## src/rtl/byte_bus_pkg.sv

```systemverilog
// Shared types for the byte-serialising CPU bus bridge and its address decoder.
package byte_bus_pkg;

    localparam int BUS_W = 32;

    localparam logic [2:0] BHW_BYTE = 3'b001;
    localparam logic [2:0] BHW_HALF = 3'b010;
    localparam logic [2:0] BHW_WORD = 3'b100;

    typedef enum logic [2:0] {
        ST_IDLE,
        ST_DECODE,
        ST_REQ,
        ST_WAIT,
        ST_RESP
    } state_t;

    // The size code doubles as the byte count.
    typedef struct packed {
        logic [BUS_W-1:0] addr;
        logic [BUS_W-1:0] data;
        logic             wr;
        logic [2:0]       n;
    } bus_req_t;

    function automatic logic bhw_legal(input logic [2:0] bhw);
        return (bhw == BHW_BYTE) || (bhw == BHW_HALF) || (bhw == BHW_WORD);
    endfunction

endpackage

```

## src/rtl/byte_bus_decoder.sv

```systemverilog
// Combinational region decoder: (addr & mask_k) == base_k, lowest index wins on overlap.
module byte_bus_decoder import byte_bus_pkg::*; #(
    parameter int                       N_SLAVES    = 6,
    parameter logic [N_SLAVES*32-1:0]   REGION_BASE = '0,
    parameter logic [N_SLAVES*32-1:0]   REGION_MASK = '0
) (
    input  logic [BUS_W-1:0]    addr,
    output logic [N_SLAVES-1:0] sel,
    output logic                hit
);

    logic [N_SLAVES-1:0] raw;

    for (genvar k = 0; k < N_SLAVES; k++) begin : g_region
        assign raw[k] = (addr & REGION_MASK[32*k +: 32]) == REGION_BASE[32*k +: 32];
    end

    // Isolate the lowest set bit so overlapping regions resolve to the lower index.
    assign sel = raw & (~raw + N_SLAVES'(1));
    assign hit = |raw;

endmodule

```

## src/rtl/byte_bus_bridge.sv

```systemverilog
// CPU bus to byte-wide slave bridge: splits 1/2/4-byte transfers into per-byte
// request/done handshakes with per-byte decode, watchdog and error response.
module byte_bus_bridge import byte_bus_pkg::*; #(
    parameter int                     N_SLAVES    = 6,
    parameter int                     SUB_ADDR_W  = 23,
    parameter logic [N_SLAVES*32-1:0] REGION_BASE = {32'h0400_0020, 32'h0400_0010, 32'h0400_0000,
                                                     32'h0200_0000, 32'h0100_0000, 32'h0000_0000},
    parameter logic [N_SLAVES*32-1:0] REGION_MASK = {32'hFFFF_FFF0, 32'hFFFF_FFF0, 32'hFFFF_FFF0,
                                                     32'hFE00_0000, 32'hFFF0_0000, 32'hFFFF_C000},
    parameter int                     TIMEOUT     = 255
) (
    input  logic                    i_clk,
    input  logic                    i_rst_n,
    input  logic [BUS_W-1:0]        i_bus_data,
    input  logic [BUS_W-1:0]        i_bus_address,
    input  logic                    i_bus_DV,
    input  logic [2:0]              i_bhw,
    input  logic                    i_write_notread,
    output logic [BUS_W-1:0]        o_bus_data,
    output logic                    o_bus_DV,
    output logic                    o_bus_err,
    output logic                    o_bus_busy,
    output logic [N_SLAVES-1:0]     o_sub_request,
    output logic [SUB_ADDR_W-1:0]   o_sub_address,
    output logic [7:0]              o_sub_data,
    output logic                    o_sub_write,
    input  logic [N_SLAVES*8-1:0]   i_sub_data,
    input  logic [N_SLAVES-1:0]     i_sub_done
);

    localparam int TW = $clog2(TIMEOUT + 1);

    state_t              state;
    bus_req_t            req;
    logic [2:0]          idx;
    logic [TW-1:0]       timer;
    logic [N_SLAVES-1:0] sel_r;
    logic [N_SLAVES-1:0] dec_sel;
    logic                dec_hit;
    logic [BUS_W-1:0]    acc;
    logic [BUS_W-1:0]    cur_addr;
    logic                done_sel;
    logic [7:0]          rd_byte;

    assign cur_addr = req.addr + BUS_W'(idx);

    byte_bus_decoder #(
        .N_SLAVES    (N_SLAVES),
        .REGION_BASE (REGION_BASE),
        .REGION_MASK (REGION_MASK)
    ) u_dec (
        .addr (cur_addr),
        .sel  (dec_sel),
        .hit  (dec_hit)
    );

    always_comb begin
        done_sel = |(i_sub_done & sel_r);
        rd_byte  = '0;
        for (int k = 0; k < N_SLAVES; k++)
            if (sel_r[k]) rd_byte = rd_byte | i_sub_data[8*k +: 8];
    end

    always_ff @(posedge i_clk or negedge i_rst_n) begin
        if (!i_rst_n) begin
            state         <= ST_IDLE;
            req           <= '0;
            idx           <= '0;
            timer         <= '0;
            sel_r         <= '0;
            acc           <= '0;
            o_bus_data    <= '0;
            o_bus_DV      <= 1'b0;
            o_bus_err     <= 1'b0;
            o_bus_busy    <= 1'b0;
            o_sub_request <= '0;
            o_sub_address <= '0;
            o_sub_data    <= '0;
            o_sub_write   <= 1'b0;
        end else begin
            o_bus_DV      <= 1'b0;
            o_bus_err     <= 1'b0;
            o_sub_request <= '0;
            case (state)
                ST_IDLE: if (i_bus_DV) begin
                    o_bus_busy <= 1'b1;
                    if (bhw_legal(i_bhw)) begin
                        req   <= '{addr: i_bus_address, data: i_bus_data,
                                   wr: i_write_notread, n: i_bhw};
                        acc   <= '0;
                        idx   <= '0;
                        timer <= '0;
                        state <= ST_DECODE;
                    end else begin
                        o_bus_DV   <= 1'b1;
                        o_bus_err  <= 1'b1;
                        o_bus_data <= '0;
                        state      <= ST_RESP;
                    end
                end
                // Completion is detected here rather than in WAIT, which gives the
                // success path its one extra cycle before the response.
                ST_DECODE: if (idx == req.n) begin
                    o_bus_DV   <= 1'b1;
                    o_bus_data <= req.wr ? '0 : acc;
                    state      <= ST_RESP;
                end else if (dec_hit) begin
                    sel_r         <= dec_sel;
                    o_sub_request <= dec_sel;
                    o_sub_address <= cur_addr[SUB_ADDR_W-1:0];
                    o_sub_data    <= req.data[{idx[1:0], 3'b000} +: 8];
                    o_sub_write   <= req.wr;
                    state         <= ST_REQ;
                end else begin
                    o_bus_DV   <= 1'b1;
                    o_bus_err  <= 1'b1;
                    o_bus_data <= '0;
                    state      <= ST_RESP;
                end
                ST_REQ: begin
                    timer <= TW'(1);
                    state <= ST_WAIT;
                end
                // done is checked before the watchdog so it wins a same-cycle tie.
                ST_WAIT: if (done_sel) begin
                    if (!req.wr) acc[{idx[1:0], 3'b000} +: 8] <= rd_byte;
                    idx   <= idx + 3'd1;
                    state <= ST_DECODE;
                end else if (timer == TW'(TIMEOUT)) begin
                    o_bus_DV   <= 1'b1;
                    o_bus_err  <= 1'b1;
                    o_bus_data <= '0;
                    state      <= ST_RESP;
                end else begin
                    timer <= timer + TW'(1);
                end
                ST_RESP: begin
                    o_bus_busy <= 1'b0;
                    state      <= ST_IDLE;
                end
                default: state <= ST_IDLE;
            endcase
        end
    end

endmodule
```

## config.mk

```make
export PLATFORM = ihp-sg13g2
export DESIGN_NAME = byte_bus_bridge
export DESIGN_NICKNAME = d
export VERILOG_FILES = /design/src/rtl/byte_bus_pkg.sv /design/src/rtl/byte_bus_decoder.sv /design/src/rtl/byte_bus_bridge.sv
export SDC_FILE = /design/constraint.sdc
export NUM_CORES = 1
export LEC_CHECK = 0
export BUFFER_PORTS_ARGS = -buffer_cell sg13g2_buf_2
export CAP_MARGIN = 20
export CORE_MARGIN = 20
export CORE_UTILIZATION = 30
export DETAILED_ROUTE_END_ITERATION = 16
export PLACE_DENSITY = 0.55
export REMOVE_ABC_BUFFERS = 1
export SYNTH_ARGS = -nofsm -noshare
export SYNTH_HDL_FRONTEND = slang
export SYNTH_SLANG_ARGS = --single-unit
```

## constraint.sdc

```tcl
create_clock -name i_clk -period 2.35 [get_ports i_clk]
set_clock_uncertainty 0.2 [all_clocks]
set_input_delay 0.47 -clock i_clk [delete_from_list [all_inputs] [get_ports i_clk]]
set_output_delay 0.47 -clock i_clk [all_outputs]
set_load 0.01 [all_outputs]
```

# After elaboration in Yosys (flattened, before gate mapping)
# Cells that the tools add are included.
[word_totals]
in_bits = 125
output_inout_bits = 73
register_bits = 193
word_cells = 126
[op_classes]
n_mux = 50
n_reduce_logical = 18
shifts = 3
addsub = 5
n_bitwise = 9
n_eq_ne = 24
[ops]
columns = ["operator", "n"]
rows = [
  ["32-bit 2-to-1 mux", 11],
  ["32-bit case mux with 3 select lines", 1],
  ["28-bit by 23-bit equality test with 1-bit output (second input constant)", 3],
  ["8-bit 2-to-1 mux", 10],
  ["32-bit case mux with 2 select lines", 1],
  ["8-bit OR", 5],
  ["32-bit by 3-bit adder with 32-bit output", 1],
  ["32-bit bitwise mux", 1],
  ["32-bit zero test", 1],
  ["8-bit by 7-bit variable shift with 32-bit output (first input constant)", 1],
  ["32-bit by 6-bit variable part select with 8-bit output", 1],
  ["8-bit by 7-bit variable part select with 32-bit output", 1],
  ["3-bit 2-to-1 mux", 9],
  ["8-bit case mux with 3 select lines", 1],
  ["6-bit 2-to-1 mux", 3],
  ["2-bit inequality test (second input constant)", 8],
  ["6-bit bitwise AND", 2],
  ["12-bit by 5-bit equality test with 1-bit output (second input constant)", 1],
  ["3-bit case mux with 4 select lines", 1],
  ["6-bit OR reduction", 2],
  ["5-bit AND reduction", 2],
  ["3-bit by 2-bit equality test with 1-bit output (second input constant)", 3],
  ["8-bit by 1-bit adder with 8-bit output (second input constant)", 1],
  ["8-bit equality test (second input constant)", 1],
  ["22 further kinds", 38],
]

# Longest topological paths before layout
# Gate-level depths: netlist of the first run.
[logic_depth]
word_depth = 16
ltp_mapped = 11
depth_no_buf = 7

# Modules after synthesis
# Synthesis of the first run repeated with hierarchy kept, for this count alone.
[unflattened]
hier_cells = 825
area_unflattened_um2 = 16782.0
[modules_own_cells]
columns = ["module", "n_inst", "area_each_um2", "cells_per_inst"]
rows = [
  ["byte_bus_bridge", 1, 16495.3, 798],
  ["byte_bus_decoder", 1, 286.7, 27],
]

# Least setup slack after synthesis of the first run
# Ideal clock, no wire load.
[synth_timing]
kind = "register to register"
start = "register req[43] in the netlist's numbering"
end = "register o_sub_address[0]"
synth_period_minus_slack_ps = 1904
path_buffers = 3
setup_ps = 118
path_slack_ps = 446
arrival_ps = 1585
path_stages_with_launch = 11
path_cell_list = "dfrbpq_1 buf_8 nand4_1 or4_1 nor4_2 mux2_2 nor3_1 a21oi_2 buf_8 buf_8 mux2_1"
[synth_between]
elab_chain_len = 4
elab_cells_between_ends = 9
classes_between = "add/sub: 1; eq/ne: 5; reduce/logical: 3"
[synth_lines]
columns = ["element", "line_no", "source"]
rows = [
  ["start, declared", "byte_bus_bridge.sv:34", "bus_req_t req;"],
  ["start signal, assigned", "byte_bus_bridge.sv:88", "req <= '{addr: i_bus_address, data: i_bus_data,"],
  ["32-bit by 3-bit adder with 32-bit output (*)", "byte_bus_bridge.sv:45", "assign cur_addr = req.addr + BUS_W'(idx);"],
  ["28-bit by 23-bit equality test with 1-bit output, or another cell as far along", "byte_bus_decoder.sv:15", "assign raw[k] = (addr & REGION_MASK[32*k +: 32]) == REGION_BASE[32*k +: 32];"],
  ["6-bit OR reduction (*)", "byte_bus_decoder.sv:20", "assign hit = |raw;"],
  ["3-bit AND reduction (no line) (*)", "-", ""],
  ["end signal, assigned", "byte_bus_bridge.sv:110", "o_sub_address <= cur_addr[SUB_ADDR_W-1:0];"],
  ["end, declared", "byte_bus_bridge.sv:24", "output logic [SUB_ADDR_W-1:0] o_sub_address,"],
]
# Mark *: on every way between the ends. The rest lies on a longest branch, timed or not.
# A chain may end at the register's enable or synchronous reset.

# Final worst setup path of the first run
[layout_timing]
start = "register req[56] in the netlist's numbering"
end = "register o_sub_address[12]"
# The elaborated chain is that of the path after synthesis.

==> results.md, run 1 <==
- CTS tree: built
- Final net count: about 1200
- Synth cell types: 36
- Worst skew pair latency: 0.38 ns
- Maximum vdd ir drop: about 0.020 V
- Yosys warning count: 1
- Status: finished, violations left
- Placed instance count: around 1100
- Worst path slowest cell: nor4_2
- Syn Inst Count: between 800 and 900
- DR vias/cell: approximately 6.1
- Non-filler instance count after layout: around 1100
- Max_cap viols: 0
- Max-fanout violation count: 1
- Worst-path clk slew: 0.03 ns
- WL/cell: 32.8 microns
- Synth Area per Inst: 20.1 sq um
- Initial antenna violation count: 0
- First-pass GRT wire length: about 55000 microns
- Slew Limit Headroom: about four fifths
- Die width: between 200 and 300 microns
- Number of diodes: 0
- Storage element area: 9450 sq um
- Period utilisation layout: 91.2%
- H-tree Lvls: 5
- Die footprint: about 76000 sq um
- # port buffers: slightly below 200
- Fill cells: around 3400
- IO Pins: between 150 and 200
- Startpoint Class: flop
- Core ar.: between 50000 and 60000 sq um
- Largest cells by area after synthesis: dfrbpq_1, mux2_1, o21ai_1, nand2_1, xnor2_1
- Final Slew Violations: 0
- Final setup fails: 0
- # clock sinks: 193
- Multi-input gate area: approximately 6300 sq um
- Main synth FF type: dfrbpq_1
- Most common cell in the synthesized netlist: dfrbpq_1
- Worst-path fanout max: 8
- Detail Route Antenna Nets: 0
- Root Buffer: buf_8
- CP Capture Type: flop
- Critical path arrival: approximately 2.2 ns
- Cell area after synthesis: roughly 17000 sq um
- Drt first pass iters: 4
- Hold Crit Class: input pin to flop
- Num CTS Buffers: 49
- Worst path buffer plus inverter count: 2
- Rows: between 60 and 70
- Failing checks: fanout limit
- Final wirelength: 36600 microns
- Least-Margin Pin Slew: approximately 0.55 ns
- Total Routing Usage GR: approximately 6.3%
- Vias in the first global route: approximately 7600
- Share of cells above drive strength 1: about a quarter
- WS Path Type: flop to flop
- Top post-synthesis cells by count: dfrbpq_1, mux2_1, o21ai_1
- Cell mode on critical path: mux2_1
- PnR worst setup slack: 0.206 ns
- Seq/Total Area, Yosys: a little under three fifths
- Die Height: ~280 microns
- Final routed DRC violation total: 0
- Vias: 6786
- RePlAce Congestion: slightly below 0.6
- Tapcells: 0
- Max Fclk: between 0.4 and 0.5 GHz
- Static leakage: approximately 2.3 uW
- Hold_buf cts: 0
- Initial Util: 30.7%
- Leading area contributor after synthesis: dfrbpq_1
- RSZ-0062 raised after global routing: no
- DP Worst Slack: 0.0805 ns
- Area Overhead vs Synth: 21.0%
- Total grt overflow: 0
- Yosys reg bits: about 190
- TNS Setup: 0 ns
- Iter 0 DRT Violations: about 270
- Final count of hold timing violations: 0
- WHS: about 0.069 ns
- Worst EP required: around 2.4 ns
- Fin crit period: about 2.1 ns
- Top delay family on crit path: simple AND/OR/NAND/NOR gates
- Worst-case clock buffer depth: 3
- Largest net degree at the start of global routing: 17
- Pwr dens: 372 nW/um^2
- Synth top area share: ~57%
- CP peak stage delay: 0.24 ns
- HPWL Detailed: between 20000 and 30000 microns
- Crit-path cells: nand4_1 -> nor4_2 -> and4_1 -> mux2_1 -> nor3_1 -> a21oi_2 -> buf_8 -> buf_1 -> mux2_1
[per-layer routing]
layer / global-route usage [%] / routed length, microns
Metal5: 0 / 0
Metal3: 11.8 / 19100
Metal4: 0 / 271
Metal2: 13.6 / 17200
[repair_timing]
item / 4_1_cts / 5_1_grt
setup endpoints to repair: 0 / 58
hold endpoints to repair: 0 / 0
resized for setup: 0 / 1
setup buffers: 0 / 5
[cell type report]
cell class | instances | area share (%)
Timing Repair Buffer | 300 | 13.0
Clock buffer | 49 | 7.48
Multi-Input combinational cell | 525 | 31.3
Clock inverter | 1 | 0.0271
Inverter | 46 | 1.24
Sequential cell | 193 | 47.0
[report_power, final]
group          switching, uW  internal (uW)
clock                    996           2020
combinational           71.4           63.4
sequential                 0           4330
[cells by family after synthesis]
family / Yosys count / synth area share, %
AOI/OAI and AO/OA: 147 / 9.06
xor gates and xnor gates: 32 / 2.79
buffers and inverters: 108 / 5.34
DFF: 193 / 56.9
muxes: 119 / 14.0
and+or+nand+nor: 227 / 12.0
[worst register-to-register path, stage by stage (launching register included)]
cell and delay (ns):
dfrbpq_1 0.23, nand4_1 0.22, nor4_2 0.24, and4_1 0.22, mux2_1 0.22, nor3_1 0.15
a21oi_2 0.10, buf_8 0.10, buf_1 0.18, mux2_1 0.18
[placed cells by master (no fill, tap or decap), drive strengths merged]
master | Yosys | routed
buf | 62 | 349
dfrbpq | 193 | 193
mux2 | 111 | 111
o21ai | 80 | 80
nand2 | 69 | 69
inv | 46 | 47
nor2 | 46 | 46
xnor2 | 25 | 25
a22oi | 24 | 24
nand2b | 20 | 20
nor3 | 16 | 16
a21oi | 16 | 16
a21o | 15 | 15
nand3 | 14 | 14
and2 | 13 | 13
a221oi | 12 | 12
nor4 | 12 | 12
nand4 | 10 | 10
mux4 | 8 | 8
or2 | 7 | 7
xor2 | 7 | 7
nor2b | 6 | 6
or3 | 5 | 5
and3 | 4 | 4
and4 | 2 | 2
nand3b | 2 | 2
or4 | 1 | 1
[metrics by stage]
stage | cell area [sq um] | total power [uW] | util, %
after floorplan | 16000 | 4370 | -
after global placement | 18500 | 4500 | 34.2
after detailed placement | 18500 | 4500 | 34.2
after CTS | 20100 | 7540 | 37.0
after global routing | 20100 | 7680 | 37.1
final | 20100 | 7480 | 37.1
[state kept, by name, indices dropped and copies added (netlist names)]
register / cells
req: 68
acc: 32
o_bus_data: 32
o_sub_address: 23
o_sub_data: 8
timer: 8
o_sub_request: 6
sel_r: 6
idx: 3
state: 3
o_bus_DV: 1
o_bus_busy: 1
o_bus_err: 1
o_sub_write: 1
[final timing paths]
check	start	to	slack [ns]	depth (start not counted)
max	req[56]	o_sub_address[12]	0.21	9
min reg2reg	acc[14]	o_bus_data[14]	0.08	2
max in group asynchronous	i_rst_n	o_sub_address[11]	1.12	4
min in group asynchronous	i_rst_n	o_sub_request[3]	0.17	1
min	i_bus_address[16]	req[52]	0.07	3
max reg2reg	req[56]	o_sub_address[12]	0.21	9
(Power assumes the default switching activity.)
==> run 2: changes to the inputs <==
==> constraint.sdc (replaced) <==
create_clock -name i_clk -period 2.35 [get_ports i_clk]
set_clock_uncertainty 0.2 [all_clocks]
set_input_delay 0.235 -clock i_clk [delete_from_list [all_inputs] [get_ports i_clk]]
set_output_delay 0.235 -clock i_clk [all_outputs]
set_load 0.01 [all_outputs]
==> run 2 against run 1 <==
Against the previous run:
- first-iteration DRC count rose by 35%
- clock power barely moved
- largest cell class unchanged
- critical path type unchanged
- the run still ends with fanout limit unresolved
- wire length rose by 1.5%
==> results.md, run 2 (synthesis gave the netlist of run 1 again) <==
- DP Worst Slack: approximately 0.038 ns
- Multi-input gate area: 6290 sq um
- Drt first pass iters: 4
- Largest net degree at the start of global routing: 17
- Core ar.: around 54000 sq um
- RePlAce Congestion: roughly 0.58
- WL/cell: approximately 32 microns
- Initial Util: a little under a third
- Worst EP required: approximately 2.4 ns
- Vias: approximately 7000
- Critical path arrival: roughly 2.3 ns
- Share of power burned in registers: roughly 57%
- Slew Limit Headroom: about four fifths
- Initial antenna violation count: 0
- Top delay family on crit path: simple AND/OR/NAND/NOR gates
- Least-Margin Pin Slew: 0.530 ns
- Largest registers: req (68), acc (32), o_bus_data (32)
- PnR worst setup slack: about 0.16 ns
- IO Pins: 198
- Design area: around 21000 sq um
- CTS tree: built
- Tapcells: 0
- Post-DP Area: roughly 18000 sq um
- Max-fanout violation count: 1
- # clock sinks: between 150 and 200
- H-tree Lvls: 5
- Final Total Pwr: roughly 7600 uW
- WHS: slightly above 0.03 ns
- TNS Setup: 0 ns
- Vias in the first global route: around 7600
- Iter 0 DRT Violations: around 360
- Share of cells above drive strength 1: a little under a quarter
- Root Buffer: buf_8
- Worst path buffer plus inverter count: 3
- Startpoint Class: flop
- Fin crit period: about 2.2 ns
- Final count of hold timing violations: 0
- Failing checks: fanout limit
- First-pass GRT wire length: approximately 55000 microns
- Top reg by flops: req
- Worst-case clock buffer depth: 3
- Final wirelength: 37100 microns
- Fill cells: 3298
- Maximum vdd ir drop: about 0.0084 V
- Storage element area: around 9500 sq um
- HPWL Detailed: approximately 29000 microns
- WS Path Type: flop to flop
- Num CTS Buffers: 49
- Detail Route Antenna Nets: 0
- Worst path slowest cell: a221oi_1
- # port buffers: roughly 200
- Combinational power share: between 2 and 3%
- Worst-path fanout max: 8
- Period utilisation layout: slightly above 90%
- Die Height: 275 microns
- Max_cap viols: 0
- Pwr dens: roughly 360 nW/um^2
- Rows: 61
- Switch share: between 10% and 20%
- Static leakage: approximately 2.2 uW
- Status: finished, violations left
- Commonest non-fill, non-tap cell in the layout: buf_2
- Final setup fails: 0
- Final net count: 1302
- Largest register FFs: 68
- Die width: approximately 280 microns
- Total Routing Usage GR: under 10%
- Crit-path cells: nand4_1 -> buf_4 -> nor4_1 -> nand3_1 -> a21oi_2 -> nand3b_1 -> a221oi_1 -> buf_8 -> buf_1 -> o21ai_1
- CP peak stage delay: between 0.2 and 0.3 ns
- Die footprint: roughly 76000 sq um
- Clk pwr share: approximately two fifths
- Worst-path clk slew: roughly 0.03 ns
- Internal: ~6500 uW
- Net Switching: between 1000 and 1500 uW
- Commonest cells after routing, fill and taps aside: buf_2, dfrbpq_1, mux2_1, buf_1, o21ai_1
- Max Fclk: around 0.46 GHz
- Total grt overflow: 0
- Area Overhead vs Synth: 27.4%
- Final Slew Violations: 0
- Final routed DRC violation total: 0
- DR vias/cell: roughly 6
- Worst skew pair latency: about 0.38 ns
- Hold Crit Class: input pin to flop
- CP Capture Type: flop
- Number of diodes: 0
## run 2: tightest hold or removal path: cells and delay by family
kind / cells / cell delay [ns]
compound gates: 2 / 0.24
buf+inv: 1 / 0.07
## run 2: path summary, 6_finish.rpt
path	startpoint	end	slack [ns]	cells past startpoint
max	req[43]	o_bus_data[13]	0.16	10
min	i_sub_data[19]	acc[19]	0.03	3
max reg2reg	req[43]	o_bus_data[13]	0.16	10
min reg2reg	acc[21]	o_bus_data[21]	0.08	2
max in group asynchronous	i_rst_n	req[19]	0.95	5
min in group asynchronous	i_rst_n	acc[20]	0.30	2
## run 2: area by class of cell
cell class                      instances  area share, %
Sequential cell                       193           44.6
Clock buffer                           49           7.10
Timing Repair Buffer                  362           17.4
Multi-Input combinational cell        525           29.7
Inverter                               46           1.18
Clock inverter                          1         0.0257
## run 2: power groups by stage
stage	clock network, uW	registers [uW]	logic (uW)
floorplan	0	4370	3.67
global placement	0	4370	135
detailed placement	0	4370	135
CTS	3080	4330	208
global route	3230	4320	224
finish	3040	4330	206
## run 2: repair_timing
action	CTS	global route
hold buffers	70	0
endpoints found under the setup margin	0	58
hold endpoints to repair	73	0
setup buffers	0	4
resized for setup	0	0
## run 2: stage by stage
stage,std cells,utilization [%]
after floorplan,764,-
after global placement,1052,34.1
after detailed placement,1052,34.1
after CTS,1172,39.0
after global routing,1176,39.0
final,1176,39.0
## run 2: layer usage
| metal | vias up | GRT usage (%) | routed length, microns |
|---|---|---|---|
| Metal5 | - | 0 | 0 |
| Metal4 | 0 | 0.0507 | 605 |
| Metal3 | 68 | 11.5 | 18700 |
| Metal2 | 3167 | 14.1 | 17900 |
| Metal1 | 3723 | - | - |
==> run 3: changes to the inputs <==
Settings changed: GPL_TIMING_DRIVEN set to 0.
==> run 3 against run 2 <==
Against the previous run:
- the run still ends with fanout limit unresolved
- die area is the same
- sequential share of layout area is 0.47 points lower
- clock power grew 1%
- maximum frequency is 1.4% lower
- sequential cell count unchanged
- critical endpoint is now o_sub_address[12]
- largest cell class unchanged
- largest power group unchanged
- highest routed layer unchanged
==> results.md, run 3 (synthesis gave the netlist of run 1 again) <==
- Area Overhead vs Synth: 28.7%
- Total grt overflow: 0
- Max Fclk: between 0.4 and 0.5 GHz
- Worst path slowest cell: or4_1
- HPWL Detailed: approximately 30000 microns
- H-tree Lvls: 5
- Register-to-Register Path Depth: 11
- Final wirelength: 39100 microns
- Least-Margin Pin Slew: approximately 0.55 ns
- RR Endpoint: o_sub_address[12]
- Num CTS Buffers: 49
- Max-fanout violation count: 1
- # clock sinks: between 150 and 200
- Worst EP required: approximately 2.4 ns
- WS Path Type: flop to flop
- IO Pins: roughly 200
- Period utilisation layout: between 90% and 100%
- Die width: approximately 280 microns
- Top reg by flops: req
- Largest register FFs: a little under 70
- Fin crit period: 2.22 ns
- Crit-path cells: buf_2 -> nand3_1 -> or4_1 -> nor4_2 -> mux2_2 -> nor3_1 -> a21oi_2 -> buf_1 -> buf_4 -> buf_8 -> mux2_1
- Final net count: roughly 1300
- Total Routing Usage GR: roughly 6.7%
- Rows: 61
- Failing checks: fanout limit
- CP Capture Type: flop
- Initial Util: 30.7%
- Commonest non-fill, non-tap cell in the layout: buf_2
- Final routed DRC violation total: 0
- Max_cap viols: 0
- Status: finished, violations left
- Drt first pass iters: 4
- Largest net degree at the start of global routing: 17
- DR vias/cell: about 6
- First-pass GRT wire length: roughly 58000 microns
- Min-delay src: i_sub_data[43]
- Final count of hold timing violations: 0
- Static leakage: ~2.2 uW
- Worst-path clk slew: 0.03 ns
- CP peak stage delay: around 0.29 ns
- Worst R2R Setup Slack: approximately 0.13 ns
- Share of cells above drive strength 1: ~24%
- CTS tree: built
- Startpoint Class: flop
- Final Slew Violations: 0
- Maximum vdd ir drop: 0.00640 V
- Initial antenna violation count: 0
- Hold path endpoint: acc[19]
- Worst skew pair latency: 0.37 ns
- Die Height: roughly 280 microns
- Commonest cells after routing, fill and taps aside: buf_2, dfrbpq_1, mux2_1, o21ai_1, buf_1
- Vias: 7160
- Fill cells: between 3000 and 4000
- Critical path arrival: around 2.3 ns
- Number of diodes: 0
- Final setup fails: 0
- Tapcells: 0
- # port buffers: between 150 and 200
- Core Util, Final: 39.5%
- Slew Limit Headroom: 78.1%
- Root Buffer: buf_8
- Largest registers: req (68), acc (32), o_bus_data (32)
- Reg2reg start: req[41]
- TNS Setup: 0 ns
- WL/cell: 33.0 microns
- Vias in the first global route: around 7800
- Hold path cells: 3
- RePlAce Congestion: between 0.5 and 0.6
- Hold Crit Class: input pin to flop
- Pwr dens: around 360 nW/um^2
- Die footprint: around 76000 sq um
- Iter 0 DRT Violations: 313
- Detail Route Antenna Nets: 0
- Core ar.: about 54000 sq um
- Worst-path fanout max: 8
- Worst-case clock buffer depth: 3
==> run 3: changes by cell type in the layout (fill, tap and decap cells not counted), moves of 3 or more <==
cell	delta
buf_1	-5
buf_2	+6
buf_4	+3
buf_8	+4
==> run 3: worst max-delay path by stage <==
stage	slack, ns	start	endpoint
after detailed placement	-1.21	idx[0]	o_sub_address[22]
after CTS	0.02	idx[1]	o_bus_data[22]
final	0.13	req[41]	o_sub_address[12]
after global routing	-0.02	req[41]	sel_r[2]
after global placement	-2.24	idx[0]	o_bus_DV
after floorplan	-0.86	idx[0]	o_bus_DV
==> run 3: power by group <==
group	switching, uW	total, uW	internal [uW]
Clock	1050	3080	2020
Sequential	0	4330	4330
Combinational	83.3	206	122
Total	1140	7610	6470
==> run 3: through the flow <==
step | setup WS, ns | total power (uW) | hold WS, ns | cells | instance area [sq um]
2_1_floorplan | -0.864 | 4370 | 0.0623 | 764 | 16000
3_3_place_gp | -2.24 | 4510 | 0.0695 | 961 | 17800
3_5_place_dp | -1.21 | 4500 | 0.0734 | 1046 | 18400
4_1_cts | 0.0222 | 7660 | 0.0196 | 1175 | 21200
5_1_grt | -0.0197 | 7810 | 0.0318 | 1185 | 21400
6_report | 0.131 | 7610 | 0.0422 | 1185 | 21400
==> run 3: repair_timing <==
| item | 4_1_cts | 5_1_grt |
|---|---|---|
| hold buffers | 70 | 0 |
| resized for setup | 31 | 11 |
| endpoints found under the setup margin | 88 | 75 |
| hold endpoints to repair | 70 | 0 |
| setup buffers | 11 | 11 |
| pin swaps | 4 | 10 |
==> run 3: worst max-delay path, delay by kind of cell (launching register included) <==
| family | cells | cell delay [ns] |
|---|---|---|
| simple gates | 4 | 0.82 |
| buf+inv | 4 | 0.44 |
| mux | 2 | 0.38 |
| flops | 1 | 0.19 |
| compound gates | 1 | 0.06 |
==> run 3: metal layers <==
metal	GRT usage, %	part of all wire [%]	vias up	wire, microns
Metal4	0	1.9	0	730
Metal5	0	0	-	0
Metal1	-	-	3739	-
Metal2	14.8	48	3340	18900
Metal3	12.0	50	81	19500
==> run 3: area by class of cell <==
type	count	area, sq um	share of cell area, %
Clock buffer	49	1500	7.03
Clock inverter	1	5.44	0.0254
Inverter	46	250	1.17
Multi-Input combinational cell	525	6310	29.5
Sequential cell	193	9460	44.2
Timing Repair Buffer	371	3880	18.1
